**src/rtl/alu_shift_pkg.sv**
```systemverilog
// Shared types and helpers for the sliced shift/rotate unit.
package alu_shift_pkg;

  typedef enum logic [2:0] {
    OP_RLC  = 3'd0,
    OP_RRC  = 3'd1,
    OP_RL   = 3'd2,
    OP_RR   = 3'd3,
    OP_SLA  = 3'd4,
    OP_SRA  = 3'd5,
    OP_SRL  = 3'd6,
    OP_SWAP = 3'd7
  } shift_op_t;

  typedef enum logic {
    ST_IDLE = 1'b0,
    ST_RUN  = 1'b1
  } state_t;

  // Left modes walk the slices LSB-first; everything else (including SWAP) MSB-first.
  function automatic logic is_left(shift_op_t op);
    return (op == OP_RLC) || (op == OP_RL) || (op == OP_SLA);
  endfunction

  // Link bit entering the first slice; msb/lsb are the operand's end bits.
  function automatic logic init_link(shift_op_t op, logic msb, logic lsb, logic cin);
    case (op)
      OP_RLC, OP_SRA: return msb;
      OP_RRC:         return lsb;
      OP_RL, OP_RR:   return cin;
      default:        return 1'b0;
    endcase
  endfunction

endpackage

```
**src/rtl/shift_slice.sv**
```systemverilog
// Combinational one-slice shifter: shifts SLICE bits by one, link bit in and out.
module shift_slice #(
  parameter int SLICE = 4
) (
  input  logic [SLICE-1:0] s,
  input  logic             link,
  input  logic             dir,       // 1 = left, 0 = right
  output logic [SLICE-1:0] out,
  output logic             link_next
);

  generate
    if (SLICE == 1) begin : g_bit
      assign out       = link;
      assign link_next = s[0];
    end else begin : g_vec
      assign out       = dir ? {s[SLICE-2:0], link} : {link, s[SLICE-1:1]};
      assign link_next = dir ? s[SLICE-1] : s[0];
    end
  endgenerate

endmodule

```
**src/rtl/alu_shift_seq.sv**
```systemverilog
// Multi-cycle shift/rotate unit: one SLICE per clock, link bit carried between
// slices, result and flags published with a one-cycle done pulse.
module alu_shift_seq
  import alu_shift_pkg::*;
#(
  parameter int WIDTH = 8,
  parameter int SLICE = 4
) (
  input  logic             clk,
  input  logic             reset,
  input  logic             start,
  input  logic [2:0]       op,
  input  logic [WIDTH-1:0] operand,
  input  logic             cin,
  output logic             busy,
  output logic             done,
  output logic [WIDTH-1:0] result,
  output logic             link,
  output logic             flag_z,
  output logic             flag_c,
  output logic             flag_h,
  output logic             flag_n
);

  localparam int NSLICE = WIDTH / SLICE;
  localparam int CW     = (NSLICE > 1) ? $clog2(NSLICE) : 1;
  localparam logic [CW-1:0] LAST = CW'(NSLICE - 1);

  typedef logic [NSLICE-1:0][SLICE-1:0] slices_t;

  state_t           state_q, state_d;
  logic [CW-1:0]    cnt_q;
  shift_op_t        op_q;
  logic [WIDTH-1:0] opnd_q;
  slices_t          work_q, work_d;
  logic             link_q, link_d;

  logic             accept, last, left, is_swap, c_d;
  logic [CW-1:0]    sidx;
  slices_t          opnd_sl, swap_sl;
  logic [SLICE-1:0] sl_out;
  logic             sl_link;

  assign accept  = start && (state_q == ST_IDLE);
  assign last    = (state_q == ST_RUN) && (cnt_q == LAST);
  assign left    = is_left(op_q);
  assign is_swap = (op_q == OP_SWAP);
  assign sidx    = left ? cnt_q : (LAST - cnt_q);
  assign opnd_sl = opnd_q;
  assign swap_sl = {opnd_q[WIDTH/2-1:0], opnd_q[WIDTH-1:WIDTH/2]};
  assign c_d     = left ? opnd_q[WIDTH-1] : (is_swap ? 1'b0 : opnd_q[0]);

  shift_slice #(.SLICE(SLICE)) u_slice (
    .s         (opnd_sl[sidx]),
    .link      (link_q),
    .dir       (left),
    .out       (sl_out),
    .link_next (sl_link)
  );

  // NOTE: every always_comb output gets a default first so no path can infer a latch.
  always_comb begin
    state_d = state_q;
    case (state_q)
      ST_IDLE: if (accept) state_d = ST_RUN;
      ST_RUN:  if (cnt_q == LAST) state_d = ST_IDLE;
      default: state_d = ST_IDLE;
    endcase
  end

  // SWAP is a plain slice copy and leaves the link untouched.
  always_comb begin
    work_d       = work_q;
    work_d[sidx] = is_swap ? swap_sl[sidx] : sl_out;
    link_d       = is_swap ? link_q : sl_link;
  end

  // NOTE: sequential state uses non-blocking assignments so every register
  // samples pre-edge values regardless of statement order.
  always_ff @(posedge clk) begin
    if (reset) state_q <= ST_IDLE;
    else       state_q <= state_d;
  end

  always_ff @(posedge clk) begin
    if (reset) begin
      cnt_q  <= '0;
      done   <= 1'b0;
      result <= '0;
      link_q <= 1'b0;
      flag_z <= 1'b0;
      flag_c <= 1'b0;
    end else begin
      done <= last;
      if (accept) begin
        cnt_q  <= '0;
        link_q <= init_link(shift_op_t'(op), operand[WIDTH-1], operand[0], cin);
      end else if (state_q == ST_RUN) begin
        cnt_q  <= cnt_q + 1'b1;
        link_q <= link_d;
      end
      if (last) begin
        result <= work_d;
        flag_z <= (work_d == '0);
        flag_c <= c_d;
      end
    end
  end

  // NOTE: operand/op/work registers are deliberately not reset: they are
  // always loaded before being read, so a reset would only add fan-out.
  always_ff @(posedge clk) begin
    if (accept) begin
      op_q   <= shift_op_t'(op);
      opnd_q <= operand;
    end
    if (state_q == ST_RUN) work_q <= work_d;
  end

  assign busy   = (state_q == ST_RUN);
  assign link   = link_q;
  assign flag_h = 1'b0;
  assign flag_n = 1'b0;

endmodule

```
**config.mk**
```make
export PLATFORM = ihp-sg13g2
export DESIGN_NAME = alu_shift_seq
export DESIGN_NICKNAME = d
export VERILOG_FILES = /design/src/rtl/alu_shift_pkg.sv /design/src/rtl/shift_slice.sv /design/src/rtl/alu_shift_seq.sv
export SDC_FILE = /design/constraint.sdc
export NUM_CORES = 1
export LEC_CHECK = 0
export BUFFER_PORTS_ARGS = -buffer_cell sg13g2_buf_2
export CAP_MARGIN = 30
export CORE_MARGIN = 22
export CORE_UTILIZATION = 61
export CTS_CLUSTER_SIZE = 4
export DETAILED_ROUTE_END_ITERATION = 12
export PLACE_DENSITY = 0.95
export SLEW_MARGIN = 20
export SYNTH_ARGS = -nofsm -noshare
export SYNTH_HDL_FRONTEND = slang
export SYNTH_SLANG_ARGS = --single-unit
```
**constraint.sdc**
```tcl
create_clock -name clk -period 3.15 [get_ports clk]
set_input_delay 0.1575 -clock clk [delete_from_list [all_inputs] [get_ports clk]]
set_output_delay 0.1575 -clock clk [all_outputs]
set_load 0.02 [all_outputs]
```
### Yosys cells after proc, flatten, opt, wreduce, memory -nomap -nowiden

Index checks and enable logic that the tools add are counted.

* flip-flop bits (word level): 33
* bits of input ports: 15
* logic and storage cells: 57

* $add $sub $neg: 2
* $lt $le $gt $ge: 2
* eq/ne operators: 8
* muxes and demuxes: 20
* bitwise operators: 1
* reductions and logical operators: 13

Operators with widths (number)
* $mux W4: 7
* $eq A3 B2 Y1 const B: 3
* $eq A3 B3 Y1 const B: 3
* $mux W1: 9
* $bwmux W8: 1
* $logic_not A8 Y1: 1
* $logic_not A3 Y1: 2
* $reduce_or A2 Y1: 3
* $demux W4 S1: 1
* $eq A3 B1 Y1 const B: 1
* $logic_and A1 B1 Y1: 3
* $pmux W1 S3: 1
* $logic_or A1 B1 Y1: 2
* $lt A1 B2 Y1 const B: 1
* $ne A2 B2 Y1 const B: 1
* $pmux W1 S2: 1
* $reduce_and A2 Y1: 1
* $reduce_bool A2 Y1: 1
* $add A1 B1 Y1 const B: 1
* $ge A1 B1 Y1 const B: 1
* $not A1 Y1: 1
* $sub A1 B1 Y1 const A: 1

### Depth between registers and ports, before layout

Gate-level depths: netlist of run 1.

* depth after elaboration: 10
* depth in mapped cells: 8
* gate-level depth less buffers: 5

### By module

From an unflattened synthesis of run 1, not the netlist that was laid out.

* cell total of the unflattened synthesis: 167
* area total of the unflattened synthesis: 3305.8 um^2

Modules (own cells, without submodules)
* alu_shift_seq: instances 1, cells each 162, area each 3215.1 um^2, sequential area each 1616.6 um^2
* shift_slice: instances 1, cells each 5, area each 90.7 um^2, sequential area each 0.0 um^2

### Worst setup path after synthesis of run 1

OpenSTA, ideal clock, no wires.

* path kind: register to register
* start: register cnt_q
* end: register flag_z
* arrival time: 998 ps
* required time: 3023 ps
* setup slack: 2025 ps
* cell stages (with the launch flop): 7
* clock period less this slack: 1125 ps
* cells stage by stage: dfrbpq_1 -> buf_16 -> mux2_2 -> mux2_1 -> mux2_1 -> or4_1 -> o21ai_1

* word-level cells in the longest chain between the ends: 8
* elaborated cells between the ends (all ways): 16
* those cells by class: 1 x add/sub; 2 x order compare; 10 x mux; 3 x reduce/logical

Ends and longest elaborated chain
* start, declared: line alu_shift_seq.sv:32 `logic [CW-1:0] cnt_q;`
* start signal, assigned: line alu_shift_seq.sv:99 `cnt_q <= cnt_q + 1'b1;`
* $sub A1 B1 Y1: line alu_shift_seq.sv:48 `assign sidx = left ? cnt_q : (LAST - cnt_q);`
* $mux W1: line alu_shift_seq.sv:48
* $lt A1 B2 Y1 (implied by the code) (tied with other cells): line alu_shift_seq.sv:74 `work_d[sidx] = is_swap ? swap_sl[sidx] : sl_out;`
* $logic_and A1 B1 Y1 (implied by the code) or $mux W4 (tied branches): line alu_shift_seq.sv:74, alu_shift_seq.sv:54
* $mux W4 (on tied branches): line alu_shift_seq.sv:74, shift_slice.sv:17
* $demux W4 S1 or $mux W4 (tied branches): line alu_shift_seq.sv:74
* $bwmux W8: line alu_shift_seq.sv:74
* $logic_not A8 Y1: line alu_shift_seq.sv:104 `flag_z <= (work_d == '0);`
* end signal, assigned: line alu_shift_seq.sv:104
* end, declared: line alu_shift_seq.sv:19 `output logic flag_z,`

Parallel ways exist; a longest one is shown, timed or not. The select of a mux whose other input is x is not followed.
A chain may end at the register's enable or synchronous reset.

### Final worst setup path of run 1

Ends and elaborated chain as after synthesis.

==> key figures, run 1 <==
Routing
  • Vias per cell: 5.40
  • Routed WL: 5410 um
  • DRC: 0
  • Initial drt markers: 84
  • Routed via count: 1345
  • Mean routed wirelength per cell: 21.7 um
  • Drt first pass iters: 4
  • Post-route ant nets: 0

Global routing
  • GRT Total Usage: 0.0579
  • Overflow after GRT: 0
  • First-pass GRT wire length: 8630 um
  • Initial antenna violation count: 0
  • Largest net degree at the start of global routing: 9
  • Number of global-route vias before repair: roughly 1400

STA
  • Slew @ Worst Pin: 318 ps
  • RSZ-0062 raised after global routing: no
  • Crit path time final: 1510 ps
  • Setup TNS: 0 ps
  • Max-fanout violation count: 0
  • Period utilisation layout: 0.480
  • Skew final: around 4.2 ps
  • Final Setup Violations: 0
  • Max Freq: 661 MHz
  • Relative slew slack: 0.873
  • Max-slew violation count: 0
  • Hold Fails Final Rpt: 0

Yosys
  • Area share of the largest cell type after synthesis: 0.494
  • Synth top area cells: dfrbpq_1 49%, mux2_1 16%, a21oi_1 6.6%, o21ai_1 3.6%, mux2_2 3.0%
  • Syn avg cell area: ~19 um2
  • Synthesized flop and latch total: 33
  • Syn. warnings: 1
  • Cell taking the most area after synthesis: dfrbpq_1
  • Synth Cell Area: approximately 3300 um2
  • Commonest cells post-synth: 33 x dfrbpq_1, 28 x mux2_1, 24 x a21oi_1
  • Synth Flop Type: dfrbpq_1
  • Count leader, synth: dfrbpq_1
  • Synth unique cells: 26
  • Post-synthesis sequential area ratio: 0.494
  • Cells after synthesis: 176

Setup path
  • Max incr delay on CP: 280 ps
  • Critical Path RT: 3240 ps
  • Cell Chain, Critical Path: buf_1 -> xnor2_1 -> buf_1 -> buf_1 -> mux2_1 -> nand2_1 -> o21ai_1
  • Worst R2R Setup Slack: 1640 ps
  • Origin of the critical flop-to-flop path: cnt_q$_SDFFE_PP0P_
  • CP Launch Type: flip-flop
  • Crit path DAT: 1600 ps
  • Worst r2r dst: flag_z$_SDFFE_PP0P_
  • Worst path slowest cell: dfrbpq_1
  • Crit Path Class: flip-flop to flip-flop
  • Most frequent cell on the critical path: buf_1
  • CP Max Fanout: 8
  • CP top delay family: buffers and inverters
  • Worst r2r path cells: 7
  • WP buf/inv: 3
  • Endpoint class of the critical path: flip-flop

Min path
  • Hold Startpoint: operand[6]
  • Hold WC Path Type: primary input to flip-flop
  • Hold endpoint: opnd_q[6]$_DFFE_PP_
  • Hold path depth: 2

CTS
  • CTS Buffer Depth: 2
  • Post-CTS Setup Bufs: 0
  • Root Driver: buf_4
  • Clk Latency, worst-skew pair: 220 ps
  • CTS buffer count: 9
  • Hold-fix buffers at CTS: 0
  • CTS sink cnt: 33
  • H-tree depth: 3
  • Clock Pin Slew Worst Setup and Hold Paths: 40 ps
  • CTS resizes: 0
  • CTS tree: built

Cells and area
  • # fillers: about 230
  • # nets final: 259
  • P&R area growth vs syn: 16.7%
  • Layout cell share with drive strength beyond 1: 0.173
  • Diode count: 0
  • Core Util, Final: 0.729
  • Register Area: 1620 um2
  • Multi-input gate area: between 1000 and 1500 um2

Pwr
  • Leakage power total: 112 nW
  • Max VDD drop: 1.56 mV
  • Overall power: 1.13 mW
  • Power share of the clock group: 0.186
  • Power Dens Cells: 296 nW/um2
  • Sequential Power Share: 0.629
  • Comb pwr share: 0.185
  • P_sw: around 0.24 mW
  • Internal power: 0.891 mW
  • Sw Ratio: 0.212

Floorplanning
  • Tap cell count: 0
  • Die H: around 120 um
  • Die width: 117 um
  • Die ar.: 13800 um2
  • # IOs: 30
  • Cell Rows: 19
  • Core area: 5240 um2
  • Starting Density: 0.625

Run status
  • Outcome: complete, no violations

Placement
  • Placer congestion estimate: 0.508
  • I/O Buffers: 27
  • Post-DP HPWL: approximately 4300 um

Flow run
  • Maxcap violations: 0
[layout make-up]
| type | instances | share of cell area |
|---|---|---|
| clock buffer | 9 | 0.0342 |
| clock inverter | 7 | 0.00997 |
| multi-input combinational | 124 | 0.378 |
| inverter | 6 | 0.00855 |
| timing repair buffer | 35 | 0.0793 |
| sequential | 33 | 0.423 |
| tie | 35 | 0.0665 |
[per-layer routing]
metal	global-route usage	vias up	wire length [um]
Metal1	-	746	-
Metal2	0.160	579	3150
Metal3	0.0820	20	2180
Metal4	0	0	78
Metal5	0	-	0
[sequential cells by signal, indices dropped and copies added (netlist names)]
| name | cells |
|---|---|
| opnd_q | 8 |
| op_q | 3 |
| cnt_q | 1 |
| result | 8 |
| done | 1 |
| flag_z | 1 |
| work_q | 8 |
| link | 1 |
| flag_c | 1 |
| busy | 1 |
[per-stage QoR]
step | hold slack (ps) | setup slack, ps | area, um2 | instances
finish | 123 | 1640 | 3820 | 249
CTS | 115 | 1650 | 3820 | 249
global placement | 277 | 1750 | 3650 | 233
floorplan | 210 | 2020 | 3510 | 209
global route | 104 | 1530 | 3820 | 249
detailed placement | 289 | 1670 | 3650 | 233
[placed cells by master (no fill, tap or decap), drive strengths merged]
| cell type | instances |
|---|---|
| and2 | 4 |
| a221oi | 2 |
| nor2 | 7 |
| nand3b | 1 |
| nor2b | 7 |
| tiehi | 33 |
| nor3 | 2 |
| nor4 | 3 |
| dfrbpq | 33 |
| mux2 | 33 |
| and3 | 1 |
| tielo | 2 |
| nand2b | 4 |
| nand2 | 12 |
| or4 | 1 |
| nand3 | 8 |
| inv | 13 |
| a21oi | 24 |
| o21ai | 13 |
| buf | 44 |
| xnor2 | 2 |
[power by group through the flow]
stage	Sequential [mW]	Clock (mW)	Combinational, mW
detailed placement	0.717	0	0.207
finish	0.711	0.211	0.209
global placement	0.715	0	0.202
floorplan	0.703	0	0.175
CTS	0.711	0.216	0.208
global route	0.717	0.232	0.232
[worst register-to-register path: stages, from the launching register on]
cell	delay (ps)
dfrbpq_1	280
buf_1	210
xnor2_1	280
buf_1	180
buf_1	150
mux2_1	130
nand2_1	50
o21ai_1	110
[kinds of logic (layout without fill, tap and decap cells)]
group                  after synthesis  count (layout)  share of synthesized area
other                                2              35                    0.00443
AND/OR/NAND/NOR                     50              50                      0.136
AO/OA/AOI/OAI                       39              39                      0.111
XOR/XNOR                             2               2                    0.00886
multiplexers                        33              33                      0.186
flip-flops                          33              33                      0.494
buffers and inverters               17              57                     0.0604
[how the worst max path moves through the flow]
| stage | endpoint | startpoint | cells past startpoint |
|---|---|---|---|
| CTS | flag_z$_SDFFE_PP0P_ | cnt_q$_SDFFE_PP0P_ | 7 |
| global route | flag_z$_SDFFE_PP0P_ | cnt_q$_SDFFE_PP0P_ | 7 |
| finish | flag_z$_SDFFE_PP0P_ | cnt_q$_SDFFE_PP0P_ | 7 |
| floorplan | flag_z$_SDFFE_PP0P_ | cnt_q$_SDFFE_PP0P_ | 6 |
| global placement | flag_z$_SDFFE_PP0P_ | cnt_q$_SDFFE_PP0P_ | 7 |
| detailed placement | flag_z$_SDFFE_PP0P_ | cnt_q$_SDFFE_PP0P_ | 7 |
No activity file was read; power rests on OpenSTA's default activity.
==> run 2: changes to the inputs <==
--- a/config.mk
+++ b/config.mk
@@ -8,10 +8,10 @@
 export BUFFER_PORTS_ARGS = -buffer_cell sg13g2_buf_2
 export CAP_MARGIN = 30
 export CORE_MARGIN = 22
-export CORE_UTILIZATION = 61
+export CORE_UTILIZATION = 57
 export CTS_CLUSTER_SIZE = 4
 export DETAILED_ROUTE_END_ITERATION = 12
-export PLACE_DENSITY = 0.95
+export PLACE_DENSITY = 0.9
 export SLEW_MARGIN = 20
 export SYNTH_ARGS = -nofsm -noshare
 export SYNTH_HDL_FRONTEND = slang
==> constraint.sdc (replaced) <==
create_clock -name clk -period 1.48 [get_ports clk]
set_input_delay 0.074 -clock clk [delete_from_list [all_inputs] [get_ports clk]]
set_output_delay 0.074 -clock clk [all_outputs]
set_load 0.02 [all_outputs]
==> run 2 against run 1 <==
Count of clock-buffer cells in the layout unchanged. Clock skew is 1.4 ps higher. Combinational power up 120%. First-iteration DRC count is 32% lower. Highest routed layer unchanged.
==> key figures, run 2 (synthesis results as in run 1) <==
Routing
  • Routed WL: 5450 um (was 5410 um)
  • Initial drt markers: 57 (was 84)
  • Mean routed wirelength per cell: 21.7 um (about the same)
  • Post-route ant nets: 0 (unchanged)
  • Metal3 WL: 2260 um (was 2180 um)
  • Routed wl Metal4: 178 um (was 78 um)
  • DRC: 0 (unchanged)
  • Routed via count: 1371 (was 1345)
  • Drt first pass iters: 4 (unchanged)
  • Metal2 WL: 3010 um (was 3150 um)
  • Vias per cell: 5.46 (was 5.40)

Setup path
  • Origin of the critical flop-to-flop path: cnt_q$_SDFFE_PP0P_ (unchanged)
  • Crit Path Class: flip-flop to flip-flop (unchanged)
  • Crit path DAT: 1400 ps (was 1600 ps)
  • Setup crit start: cnt_q$_SDFFE_PP0P_ (unchanged)
  • Critical Path RT: 1560 ps (was 3240 ps)
  • Worst R2R Setup Slack: 160 ps (was 1640 ps)
  • Endpoint class of the critical path: flip-flop (unchanged)
  • Worst r2r path cells: 5 (was 7)
  • CP Max Fanout: 8 (unchanged)
  • CP Launch Type: flip-flop (unchanged)
  • Worst r2r dst: result[4]$_SDFFE_PP0P_ (was flag_z$_SDFFE_PP0P_)

Pwr
  • Overall power: 2.41 mW (was 1.13 mW)
  • Leakage power total: 117 nW (was 112 nW)
  • Power Dens Cells: 629 nW/um2 (was 296 nW/um2)
  • Max VDD drop: 3.47 mV (was 1.56 mV)

STA
  • Max-slew violation count: 0 (unchanged)
  • Setup TNS: 0 ps (unchanged)
  • Crit path time final: 1320 ps (was 1510 ps)
  • Relative slew slack: 0.864 (was 0.873)
  • RSZ-0062 raised after global routing: no (unchanged)
  • Skew final: 5.58 ps (was 4.16 ps)
  • Hold Fails Final Rpt: 0 (unchanged)
  • Slew @ Worst Pin: 341 ps (was 318 ps)
  • Period utilisation layout: 0.893 (was 0.480)
  • Max-fanout violation count: 0 (unchanged)
  • Final Setup Violations: 0 (unchanged)
  • Max Freq: 757 MHz (was 661 MHz)

Global routing
  • Largest net degree at the start of global routing: 9 (unchanged)
  • First-pass GRT wire length: 8790 um (was 8630 um)
  • Initial antenna violation count: 0 (unchanged)
  • GRT Total Usage: 0.0570 (was 0.0579)
  • Overflow after GRT: 0 (unchanged)
  • Number of global-route vias before repair: 1442 (was 1405)

Placement
  • I/O Buffers: 27 (unchanged)
  • Placer congestion estimate: 0.503 (was 0.508)
  • Placed instance count: 235 (was 233)
  • Post-DP Area: 3670 um2 (was 3650 um2)
  • Post-DP HPWL: 4410 um (was 4270 um)

Cells and area
  • Most frequent cells in the layout: 33 x dfrbpq_1, 33 x tiehi, 28 x mux2_1, 27 x buf_2, 24 x a21oi_1 (unchanged)
  • Diode count: 0 (unchanged)
  • Largest registers: opnd_q: 8 flops, result: 8 flops, work_q: 8 flops (unchanged)
  • # fillers: 266 (was 226)
  • P&R area growth vs syn: 17.1% (was 16.7%)
  • Layout cell share with drive strength beyond 1: 0.171 (was 0.173)
  • Finished Cell Area: 3840 um2 (was 3820 um2)
  • Core Util, Final: 0.709 (was 0.729)
  • Non-filler cells, final: 251 (was 249)
  • # nets final: 261 (was 259)

CTS
  • CTS tree: built (unchanged)
  • Root Driver: buf_4 (unchanged)
  • Clock Pin Slew Worst Setup and Hold Paths: 40 ps (about the same)
  • CTS Buffer Depth: 2 (unchanged)
  • CTS buffer count: 9 (unchanged)
  • H-tree depth: 3 (unchanged)
  • CTS sink cnt: 33 (unchanged)
  • Hold-fix buffers at CTS: 0 (unchanged)
  • Post-CTS Setup Bufs: 0 (unchanged)
  • CTS resizes: 0 (unchanged)
  • Clk Latency, worst-skew pair: 220 ps (about the same)

Floorplanning
  • Tap cell count: 0 (unchanged)
  • Die ar.: 14400 um2 (was 13800 um2)
  • Die H: 120 um (was 117 um)
  • Die width: 120 um (was 117 um)
  • # IOs: 30 (unchanged)
  • Core area: 5410 um2 (was 5240 um2)
  • Cell Rows: 19 (unchanged)
  • Starting Density: 0.605 (was 0.625)

Flow run
  • Maxcap violations: 0 (unchanged)

Min path
  • Hold endpoint: result[5]$_SDFFE_PP0P_ (was opnd_q[6]$_DFFE_PP_)
  • Hold path depth: 2 (unchanged)
  • Hold WC Path Type: primary input to flip-flop (unchanged)
  • Hold Startpoint: reset (was operand[6])

Run status
  • Outcome: complete, no violations (unchanged)
==> run 2: worst max-delay path by stage <==
stage,to,slack (ps),depth (start not counted)
2_1_floorplan,flag_z$_SDFFE_PP0P_,350,6
3_3_place_gp,result[0]$_SDFFE_PP0P_,240,6
3_5_place_dp,result[0]$_SDFFE_PP0P_,190,6
4_1_cts,result[0]$_SDFFE_PP0P_,180,6
5_1_grt,result[4]$_SDFFE_PP0P_,60,5
6_report,result[4]$_SDFFE_PP0P_,160,5
==> run 2: layer usage <==
metal / track usage / part of all wire
Metal5: 0 / 0
Metal4: 0 / 0.033
Metal3: 0.0801 / 0.41
Metal2: 0.158 / 0.55
==> run 2: power by group <==
part           switching, mW  internal [mW]  total, mW
Clock                  0.213          0.236      0.449
Sequential            0.0884           1.42       1.51
Combinational          0.213          0.242      0.455
Total                  0.514           1.90       2.41
==> run 2: cell type report <==
| class | instances | area (um2) | share of cell area |
|---|---|---|---|
| Multi-Input combinational cell | 124 | 1450 | 0.377 |
| Tie cell | 35 | 254 | 0.0662 |
| Sequential cell | 33 | 1620 | 0.421 |
| Timing Repair Buffer | 37 | 318 | 0.0828 |
| Clock inverter | 7 | 38.1 | 0.00993 |
| Inverter | 6 | 32.7 | 0.00851 |
| Clock buffer | 9 | 131 | 0.0341 |
==> run 2: per-stage QoR <==
step | hold WS (ps) | setup WS, ps
after global routing | 19.6 | 60.8
after global placement | 262 | 240
after floorplan | 127 | 355
final | 46.0 | 159
after detailed placement | 264 | 187
after CTS | 35.7 | 181
==> run 2: critical path: stages, from the launching register on <==
cell      delay [ps]
dfrbpq_1         280
buf_1            200
xnor2_1          260
buf_1            220
a21oi_1          120
o21ai_1          110
==> run 3: changes to the inputs <==
--- a/config.mk
+++ b/config.mk
@@ -15,4 +15,5 @@
 export SLEW_MARGIN = 20
 export SYNTH_ARGS = -nofsm -noshare
 export SYNTH_HDL_FRONTEND = slang
+export SYNTH_HIERARCHICAL = 1
 export SYNTH_SLANG_ARGS = --single-unit
==> constraint.sdc (replaced) <==
create_clock -name clk -period 1.48 [get_ports clk]
set_input_delay 0.222 -clock clk [delete_from_list [all_inputs] [get_ports clk]]
set_output_delay 0.222 -clock clk [all_outputs]
set_load 0.02 [all_outputs]
==> run 3 against run 2 <==
Non-clock buffer count up 8. Area after synthesis increased by 0.94%. Power up 5.9%.
==> key figures, run 3 <==
Run status
  • Outcome: complete, no violations (unchanged)

Routing
  • Initial drt markers: 74 (was 57)
  • Max Used Layer: Metal4 (unchanged)
  • Metal2 WL: 2970 um (was 3010 um)
  • DRC: 0 (unchanged)
  • Routed wl Metal4: 83 um (was 178 um)
  • Drt first pass iters: 4 (unchanged)
  • Post-route ant nets: 0 (unchanged)
  • Mean routed wirelength per cell: 21.3 um (was 21.7 um)
  • Metal3 WL: 2300 um (was 2260 um)
  • Routed WL: 5350 um (was 5450 um)
  • Vias per cell: 5.26 (was 5.46)
  • Routed via count: 1321 (was 1371)

STA
  • Max-fanout violation count: 0 (unchanged)
  • Final Setup Violations: 0 (unchanged)
  • Max-slew violation count: 0 (unchanged)
  • WHS: 159 ps (was 46.0 ps)
  • Max Freq: 676 MHz (was 757 MHz)
  • Period utilisation layout: 0.999 (was 0.893)
  • Slew @ Worst Pin: 215 ps (was 341 ps)
  • Setup TNS: 0 ps (unchanged)
  • Relative slew slack: 0.914 (was 0.864)
  • Skew final: 2.31 ps (was 5.58 ps)
  • Crit path time final: 1480 ps (was 1320 ps)
  • RSZ-0062 raised after global routing: yes (was no)
  • Hold Fails Final Rpt: 0 (unchanged)
  • Final WS setup: 0.962 ps (was 159 ps)

Setup path
  • CP Max Fanout: 4 (was 8)
  • CP Launch Type: flip-flop (unchanged)
  • Crit Path Class: flip-flop to flip-flop (unchanged)
  • Critical Path RT: 1580 ps (was 1560 ps)
  • Endpoint class of the critical path: flip-flop (unchanged)
  • Crit path DAT: 1580 ps (was 1400 ps)

Pwr
  • Power Dens Cells: 639 nW/um2 (was 629 nW/um2)
  • Leakage power total: 114 nW (was 117 nW)
  • Max VDD drop: 4.85 mV (was 3.47 mV)
  • Overall power: 2.56 mW (was 2.41 mW)

Yosys
  • Synth Cell Area: 3310 um2 (was 3270 um2)
  • Synth Flop Type: dfrbpq_1 (unchanged)
  • Syn. warnings: 4 (was 1)
  • Synthesized flop and latch total: 33 (unchanged)
  • Count leader, synth: mux2_1 (was dfrbpq_1)
  • Area share of the largest cell type after synthesis: 0.489 (was 0.494)
  • Main combinational cell family by area after synthesis: multiplexers (unchanged)
  • Post-synthesis sequential area ratio: 0.489 (was 0.494)
  • Cell taking the most area after synthesis: dfrbpq_1 (unchanged)
  • Synth top area cells: dfrbpq_1 49%, mux2_1 20%, mux2_2 5.4%, nor2_1 4.8%, a21oi_1 2.2% (was dfrbpq_1 49%, mux2_1 16%, a21oi_1 6.6%, o21ai_1 3.6%, mux2_2 3.0%)
  • Synth unique cells: 31 (was 26)
  • Syn avg cell area: 19.8 um2 (was 18.6 um2)
  • Compound-Gate Fraction of Synth Area: 0.0521 (was 0.111)
  • Commonest cells post-synth: 36 x mux2_1, 33 x dfrbpq_1, 22 x nor2_1 (was 33 x dfrbpq_1, 28 x mux2_1, 24 x a21oi_1)
  • Cells after synthesis: 167 (was 176)
  • Mux contribution to synthesized area: 0.252 (was 0.186)
  • Simple logic cell fraction of the synthesized area: 0.148 (was 0.136)
  • Xor-xnor portion of the synthesized cell area: 0.00878 (was 0.00886)

Placement
  • Post-DP Area: 3820 um2 (was 3670 um2)
  • Placer congestion estimate: 0.528 (was 0.503)
  • I/O Buffers: 27 (unchanged)
  • Post-DP HPWL: 4100 um (was 4410 um)
  • Placed instance count: 233 (was 235)
  • Pre-CTS WS: -7.89 ps (was 187 ps)

Floorplanning
  • Core area: 5450 um2 (was 5410 um2)
  • Starting Density: 0.607 (was 0.605)
  • Die width: 120 um (about the same)
  • Die H: 120 um (about the same)
  • Die ar.: 14400 um2 (about the same)
  • Cell Rows: 19 (unchanged)
  • Tap cell count: 0 (unchanged)
  • # IOs: 30 (unchanged)

CTS
  • CTS buffer count: 9 (unchanged)
  • H-tree depth: 3 (unchanged)
  • Clk Latency, worst-skew pair: 220 ps (about the same)
  • Hold-fix buffers at CTS: 0 (unchanged)
  • CTS tree: built (unchanged)
  • CTS resizes: 0 (unchanged)
  • CTS sink cnt: 33 (unchanged)
  • Root Driver: buf_4 (unchanged)
  • Clock Pin Slew Worst Setup and Hold Paths: 40 ps (about the same)
  • CTS Buffer Depth: 2 (unchanged)

Cells and area
  • Layout cell share with drive strength beyond 1: 0.247 (was 0.171)
  • Diode count: 0 (unchanged)
  • Core Util, Final: 0.735 (was 0.709)
  • Non-filler cells, final: 251 (unchanged)
  • Largest registers: opnd_q: 8 flops, result: 8 flops, work_q: 8 flops (unchanged)
  • Most common cell after layout, fill and taps aside: mux2_1
  • # nets final: 261 (unchanged)
  • Finished Cell Area: 4000 um2 (was 3840 um2)
  • P&R area growth vs syn: 21.0% (was 17.1%)
  • Most frequent cells in the layout: 36 x mux2_1, 33 x tiehi, 31 x dfrbpq_1, 28 x buf_2, 17 x buf_1 (was 33 x dfrbpq_1, 33 x tiehi, 28 x mux2_1, 27 x buf_2, 24 x a21oi_1)

Global routing
  • Number of global-route vias before repair: 1408 (was 1442)
  • Overflow after GRT: 0 (unchanged)
  • Largest net degree at the start of global routing: 9 (unchanged)
  • First-pass GRT wire length: 8590 um (was 8790 um)
  • GRT Total Usage: 0.0552 (was 0.0570)
  • Initial antenna violation count: 0 (unchanged)

Min path
  • Hold WC Path Type: primary input to flip-flop (unchanged)

Flow run
  • Maxcap violations: 0 (unchanged)
run 3: changes by cell type in the layout (fill, tap and decap cells not counted), sizes merged, moves of 4 or more:
| cell | change |
|---|---|
| a21oi | -15 |
| buf | +8 |
| mux2 | +12 |
| nand2 | -6 |
| nand3 | -7 |
| nor2 | +15 |
| nor2b | -4 |
| nor3 | +8 |
| o21ai | -11 |
run 3: power by group:
| group | internal (mW) | switching [mW] |
|---|---|---|
| Clock | 0.237 | 0.218 |
| Sequential | 1.42 | 0.0837 |
| Combinational | 0.345 | 0.247 |
| Total | 2.01 | 0.549 |
run 3: worst max-delay path, cell delays in order (launching register included):
cell and delay [ps]:
dfrbpq_2 190, a21oi_2 90, xnor2_1 110, buf_2 120
mux2_2 190, mux2_1 130, mux2_1 120, nand3b_1 100
a221oi_1 160, a21o_1 150
run 3: cell families after synthesis:
logic type,Yosys count
and+or+nand+nor,53
muxes,45
DFF,33
AOI/OAI and AO/OA,16
buffers and inverters,16
xor gates and xnor gates,2
other,2
run 3: final cells by class:
class	instances	area, um2
Clock buffer	9	131
Multi-Input combinational cell	116	1550
Clock inverter	7	38.1
Fill cell	242	1450
Timing Repair Buffer	45	377
Tie cell	35	254
Sequential cell	33	1620
Inverter	6	32.7
run 3: metal layers:
metal | global-route usage | vias up
Metal1 | - | 739
Metal2 | 0.146 | 567
Metal3 | 0.0826 | 15
Metal4 | 0 | 0
Metal5 | 0 | -
run 3: worst paths after layout:
| kind | from | depth (start not counted) | endpoint | slack, ps |
|---|---|---|---|---|
| max | op_q[2]$_DFFE_PP_ | 9 | flag_z$_SDFFE_PP0P_ | 1 |
| min | reset | 2 | result[7]$_SDFFE_PP0P_ | 160 |
| min reg2reg | result[4]$_SDFFE_PP0P_ | 2 | result[4]$_SDFFE_PP0P_ | 320 |
| max reg2reg | op_q[2]$_DFFE_PP_ | 9 | flag_z$_SDFFE_PP0P_ | 1 |
run 3: repair_timing:
action,in CTS,in global routing
setup endpoints to repair,1,1
setup buffers,2,0
pin swaps,1,0
